[src/rtl/mul_sched.sv]
// Purpose: two requesters share one iterative shift-add multiplier (WIDTH x WIDTH -> 2*WIDTH), round-robin on ties.
// Latency: result visible exactly WIDTH cycles after the acceptance edge; one product per WIDTH+2 cycles at best.
// Backpressure: a pending result holds in DONE until res_ready; no requester is granted until it drains.
//
// Ports:
//   clk, rst                   single clock; asynchronous active-high reset
//   req0_valid/a/b, req0_ready requester 0 operand pair, valid/ready handshake
//   req1_valid/a/b, req1_ready requester 1 operand pair, valid/ready handshake
//   res_valid/data/id          product and owning requester index
//   res_ready                  consumer accepts the result when high with res_valid
//   busy                       high whenever the engine is not idle
module mul_sched #(
    parameter int WIDTH = 16
) (
    input  logic                 clk,
    input  logic                 rst,

    input  logic                 req0_valid,
    input  logic [WIDTH-1:0]     req0_a,
    input  logic [WIDTH-1:0]     req0_b,
    output logic                 req0_ready,

    input  logic                 req1_valid,
    input  logic [WIDTH-1:0]     req1_a,
    input  logic [WIDTH-1:0]     req1_b,
    output logic                 req1_ready,

    output logic                 res_valid,
    output logic [2*WIDTH-1:0]   res_data,
    output logic                 res_id,
    input  logic                 res_ready,

    output logic                 busy
);

    // Bit counter wide enough to index every multiplier bit.
    localparam int CW = (WIDTH > 1) ? $clog2(WIDTH) : 1;
    localparam logic [CW-1:0] LAST_BIT = CW'(WIDTH - 1);

    typedef enum logic [1:0] {
        IDLE = 2'd0,
        RUN  = 2'd1,
        DONE = 2'd2
    } state_t;

    state_t               state;
    logic [2*WIDTH-1:0]   acc;      // running partial product
    logic [2*WIDTH-1:0]   mcand;    // multiplicand, shifted left one place per step
    logic [WIDTH-1:0]     mplier;   // multiplier, shifted right so bit 0 is the current bit
    logic [CW-1:0]        cnt;      // multiplier bit being processed
    logic                 last_id;  // requester served most recently

    logic                 grant;
    logic                 accept;
    logic [WIDTH-1:0]     sel_a;
    logic [WIDTH-1:0]     sel_b;
    logic [2*WIDTH-1:0]   acc_next;

    // Grant: a lone requester wins outright; on a tie the one not served last wins.
    // With no requester pending the grant still points somewhere, which keeps
    // exactly one ready high in IDLE (and zero elsewhere).
    always_comb begin
        grant = ~last_id;
        if (req0_valid && !req1_valid) begin
            grant = 1'b0;
        end else if (req1_valid && !req0_valid) begin
            grant = 1'b1;
        end
    end

    assign req0_ready = (state == IDLE) && (grant == 1'b0);
    assign req1_ready = (state == IDLE) && (grant == 1'b1);

    assign accept = (req0_valid && req0_ready) || (req1_valid && req1_ready);

    assign sel_a = grant ? req1_a : req0_a;
    assign sel_b = grant ? req1_b : req0_b;

    // The accumulator is 2*WIDTH wide and the true product never exceeds
    // 2*WIDTH bits, so no partial sum can carry out.
    assign acc_next = acc + (mplier[0] ? mcand : '0);

    assign busy = (state != IDLE);

    always_ff @(posedge clk or posedge rst) begin
        if (rst) begin
            state     <= IDLE;
            res_valid <= 1'b0;
            res_data  <= '0;
            res_id    <= 1'b0;
            cnt       <= '0;
            acc       <= '0;
            mcand     <= '0;
            mplier    <= '0;
            last_id   <= 1'b1;      // requester 0 wins the first tie
        end else begin
            case (state)
                IDLE: begin
                    if (accept) begin
                        mcand   <= {{WIDTH{1'b0}}, sel_a};
                        mplier  <= sel_b;
                        acc     <= '0;
                        cnt     <= '0;
                        res_id  <= grant;
                        last_id <= grant;
                        state   <= RUN;
                    end
                end

                // One multiplier bit per cycle regardless of operand values,
                // so the latency is fixed even for zero operands.
                RUN: begin
                    acc    <= acc_next;
                    mcand  <= mcand << 1;
                    mplier <= mplier >> 1;
                    cnt    <= cnt + CW'(1);
                    if (cnt == LAST_BIT) begin
                        res_data  <= acc_next;
                        res_valid <= 1'b1;
                        state     <= DONE;
                    end
                end

                // Result registers are untouched here, so they hold while stalled.
                // Leaving DONE takes the whole handshake cycle; the next grant
                // can only be taken from IDLE on the following edge.
                DONE: begin
                    if (res_ready) begin
                        res_valid <= 1'b0;
                        state     <= IDLE;
                    end
                end

                default: begin
                    state <= IDLE;
                end
            endcase
        end
    end

`ifndef SYNTHESIS
    a_one_ready: assert property (@(posedge clk) disable iff (rst)
        !(req0_ready && req1_ready));

    a_valid_in_done: assert property (@(posedge clk) disable iff (rst)
        res_valid |-> (state == DONE));

    a_hold_on_stall: assert property (@(posedge clk) disable iff (rst)
        (state == DONE && !res_ready) |=> (res_valid && $stable(res_data) && $stable(res_id)));
`endif

endmodule

[config.mk]
export PLATFORM = ihp-sg13g2
export DESIGN_NAME = mul_sched
export DESIGN_NICKNAME = d
export VERILOG_FILES = /design/src/rtl/mul_sched.sv
export SDC_FILE = /design/constraint.sdc
export NUM_CORES = 1
export LEC_CHECK = 0
export ABC_AREA = 1
export BUFFER_PORTS_ARGS = -buffer_cell sg13g2_buf_2
export CORE_ASPECT_RATIO = 0.75
export CORE_MARGIN = 25
export CORE_UTILIZATION = 31
export CTS_BUF_LIST = sg13g2_buf_2
export DETAILED_ROUTE_END_ITERATION = 10
export SLEW_MARGIN = 20
export SYNTH_ARGS = -nofsm -noshare
export SYNTH_HDL_FRONTEND = slang
export SYNTH_SLANG_ARGS = --single-unit
[constraint.sdc]
create_clock -name clk -period 2.8 [get_ports clk]
set_clock_uncertainty 0.15 [all_clocks]
set_input_delay 0.28 -clock clk [delete_from_list [all_inputs] [get_ports clk]]
set_output_delay 0.28 -clock clk [all_outputs]
set_load 0.005 [all_outputs]
==> results.sh <==
export IMPL_hold_path_class="primary input to flop"
export IMPL_syn_cell_area_um2=12300
export IMPL_detail_route_wl_per_cell_um=25.2
export IMPL_maxCapViolCount=0
export IMPL_worstPathMaxFanout=7
export IMPL_synth_seq_cells=121
export IMPL_critPathCaptureType="flop"
export IMPL_dieArea_um2=62200
export IMPL_fin_nets=1175
export IMPL_total_power_uw=7570
export IMPL_fin_crit_sh_pct=89.5
export IMPL_hold_viol_final=0
export IMPL_hold_path_depth=4
export IMPL_well_tap_count=0
export IMPL_clock_fmax_mhz=399
export IMPL_place_gp_congestion=0.526
export IMPL_drive_gt1_share_pct=17.6
export IMPL_vias_per_cell=5.73
export IMPL_setup_viol=0
export IMPL_yosys_area_top_type="dfrbpq_1"
export IMPL_final_cell_mix="buf_2 (154), nand2_1 (133), o21ai_1 (124)"
export IMPL_required_ns=2.96
export IMPL_yosysWarnings=1
export IMPL_metal4WireLength_um=424
export IMPL_root_buffer="buf_2"
export IMPL_pwr_density_cell_nw_per_um2=505
export IMPL_drt_total_wl_mm=28.0
export IMPL_rsz0062_at_grt="no"
export IMPL_nFillCells=2498
export IMPL_holdPathEnd="mplier[0]$_DFFE_PP0P_"
export IMPL_r2r_end="res_data[28]$_DFFE_PP0P_"
export IMPL_grt_pass1_vias=6719
export IMPL_antenna_found_initial=1
export IMPL_hp_start="req1_b[0]"
export IMPL_first_pass_iters=4
export IMPL_vdd_drop_max_mv=7.56
export IMPL_p_sw_uw=2480
export IMPL_placed_cells=992
export IMPL_cts_buffers=49
export IMPL_switching_share_pct=32.7
export IMPL_critPathLaunchType="flop"
export IMPL_netlist_top_cells_area="dfrbpq_1 (48%), o21ai_1 (9.2%), nand2_1 (7.9%)"
export IMPL_rows=45
export IMPL_cts_sink_count=121
export IMPL_core_um2=38900
export IMPL_syn_to_final_growth_pct=22.2
export IMPL_outcome="complete, but fails checks"
export IMPL_cp_common_cell="nand2_2"
export IMPL_io_buffers=105
export IMPL_p_int_uw=5090
export IMPL_first_iter_violations=299
export IMPL_synth_nets=918
export IMPL_dp_hpwl_mm=21.7
export IMPL_final_common_cell="buf_2"
export IMPL_antenna_cells=0
export IMPL_seq_power_share_pct=49.3
export IMPL_die_h_um=222
export IMPL_grt_max_degree=17
export IMPL_clk_path_buf_depth=3
export IMPL_dieWidth_um=280
export IMPL_drv_fanout=1
export IMPL_arrival_ns=2.66
export IMPL_clockPowerShare_pct=10.7
export IMPL_path_clk_slew_ns=0.05
export IMPL_ys_types=26
export IMPL_synth_avg_cell_area_um2=14.5
export IMPL_worst_pin_slew_ns=0.411
export IMPL_cts_tree="done"
export IMPL_final_cells=1111
export IMPL_combPwrFrac_pct=40.0
export IMPL_post_route_util_pct=38.5
export IMPL_worstSkewPairLatency_ns=0.43
export IMPL_total_leakage_power_uw=1.57
export IMPL_crit_slowest_cell="dfrbpq_2"
export IMPL_h_tree_depth=5
export IMPL_wl_metal3_mm=13.5
export IMPL_synth_top_area_share_pct=48.3
export IMPL_finalMaxSlewViolations=0
export IMPL_initial_core_util_pct=31.5
export IMPL_worst_path_largest_cell_delay_ns=0.24
export IMPL_slew_headroom_pct=83.6
export IMPL_grt_overflow=0
export IMPL_path_delay_family="simple AND/OR/NAND/NOR gates"
export IMPL_grt_total_usage_pct=5.98
export IMPL_drc=0
export IMPL_grt_pass1_wl_mm=43.4
export IMPL_antenna_left=0
export IMPL_crit_type="flop to flop"
export IMPL_synth_seq_area_share_pct=48.3
export IMPL_ios=106
export IMPL_post_route_min_period_ns=2.51
export IMPL_r2r_cells=29
export IMPL_holdWs_ns=0.0706
export IMPL_wl_metal2_mm=14.1
export IMPL_ff2ff_setup_slack_ns=0.29
export IMPL_totalNegativeSetupSlack_ns=0
export IMPL_via_count=6368
export IMPL_worst_path_buf_inv=1
export IMPL_syn_instance_count=849
export IMPL_violations="fanout limit"
export IMPL_worstReg2RegStart="mplier[0]$_DFFE_PP0P_"
==> worst register-to-register path: cells and delay by family (launching register included) <==
family,cells,stage delay [ns]
flip-flops,1,0.24
AO/OA/AOI/OAI,1,0.08
XOR/XNOR,2,0.23
AND/OR/NAND/NOR,25,1.61
buffers and inverters,1,0.13
==> metal layers <==
layer | vias to the layer above | share of wire, % | global-route usage, %
Metal5 | - | 0 | 0
Metal4 | 0 | 1.5 | 0.119
Metal3 | 67 | 48 | 10.7
Metal2 | 2933 | 50 | 13.4
Metal1 | 3368 | - | -
==> state kept, by name (all words and copies together), names as in the netlist <==
signal	cells
last_id	1
mplier	16
cnt	4
res_data	32
res_valid	1
state	2
mcand	32
acc	32
res_id	1
==> logic make-up after synthesis <==
family                    after synthesis  share of synthesized area, %
muxes                                  15                          2.22
AOI/OAI and AO/OA                     239                          18.6
xor gates and xnor gates               29                          3.43
DFF                                   121                          48.3
and+or+nand+nor                       301                          20.2
buffers and inverters                 144                          7.22
==> metrics by stage <==
step	worst slack [ns]	cell area [µm²]
floorplan	0.0900	12300
global placement	0.321	13500
detailed placement	0.236	13500
CTS	0.217	14800
global route	0.0385	15000
finish	0.294	15000
==> layout make-up <==
type                    count  area (µm²)  area share, %
flip-flops and latches    121        5930           39.6
clock inverters             7        38.1          0.254
multi-input cells         584        5460           36.4
inverters                 103         566           3.78
repair buffers            247        2550           17.0
clock buffers              49         445           2.97
==> cell usage after synthesis <==
| cell type | n |
|---|---|
| nand2_1 | 133 |
| dfrbpq_1 | 121 |
| buf_2 | 3 |
| buf_1 | 37 |
| nor2_2 | 3 |
| nand3_1 | 24 |
| xnor2_1 | 18 |
| and2_1 | 4 |
| a21oi_1 | 83 |
| nand2b_1 | 14 |
| nor2_1 | 51 |
| inv_1 | 102 |
| mux2_1 | 15 |
| nor2b_1 | 5 |
| nand2_2 | 37 |
| nor3_1 | 27 |
| a22oi_1 | 1 |
| and3_1 | 1 |
| a21o_1 | 29 |
| buf_8 | 1 |
| a221oi_1 | 2 |
| nand3b_1 | 1 |
| inv_4 | 1 |
| xor2_1 | 11 |
| o21ai_1 | 124 |
| or2_1 | 1 |
==> power by group through the flow <==
stage / clock network, µW / logic [µW] / registers (µW)
2_1_floorplan: 0 / 1940 / 3700
3_3_place_gp: 0 / 2740 / 3760
3_5_place_dp: 0 / 2780 / 3770
4_1_cts: 815 / 3040 / 3740
5_1_grt: 904 / 3420 / 3800
6_report: 809 / 3030 / 3740
==> timing repair <==
action | 4_1_cts | 5_1_grt
setup endpoints to repair | 0 | 9
hold buffers | 52 | 11
setup buffers | 0 | 0
gates resized for setup | 0 | 1
endpoints found under the hold margin | 32 | 11
==> how the worst max path moves through the flow <==
stage | cells past startpoint | endpoint | from
floorplan | 1 | acc[0]$_DFFE_PP0P_ | rst
finish | 29 | res_data[28]$_DFFE_PP0P_ | mplier[0]$_DFFE_PP0P_
global route | 29 | res_data[28]$_DFFE_PP0P_ | mplier[0]$_DFFE_PP0P_
detailed placement | 29 | acc[28]$_DFFE_PP0P_ | mplier[0]$_DFFE_PP0P_
global placement | 29 | acc[31]$_DFFE_PP0P_ | mplier[0]$_DFFE_PP0P_
CTS | 29 | acc[28]$_DFFE_PP0P_ | mplier[0]$_DFFE_PP0P_
(Power assumes the default switching activity.)
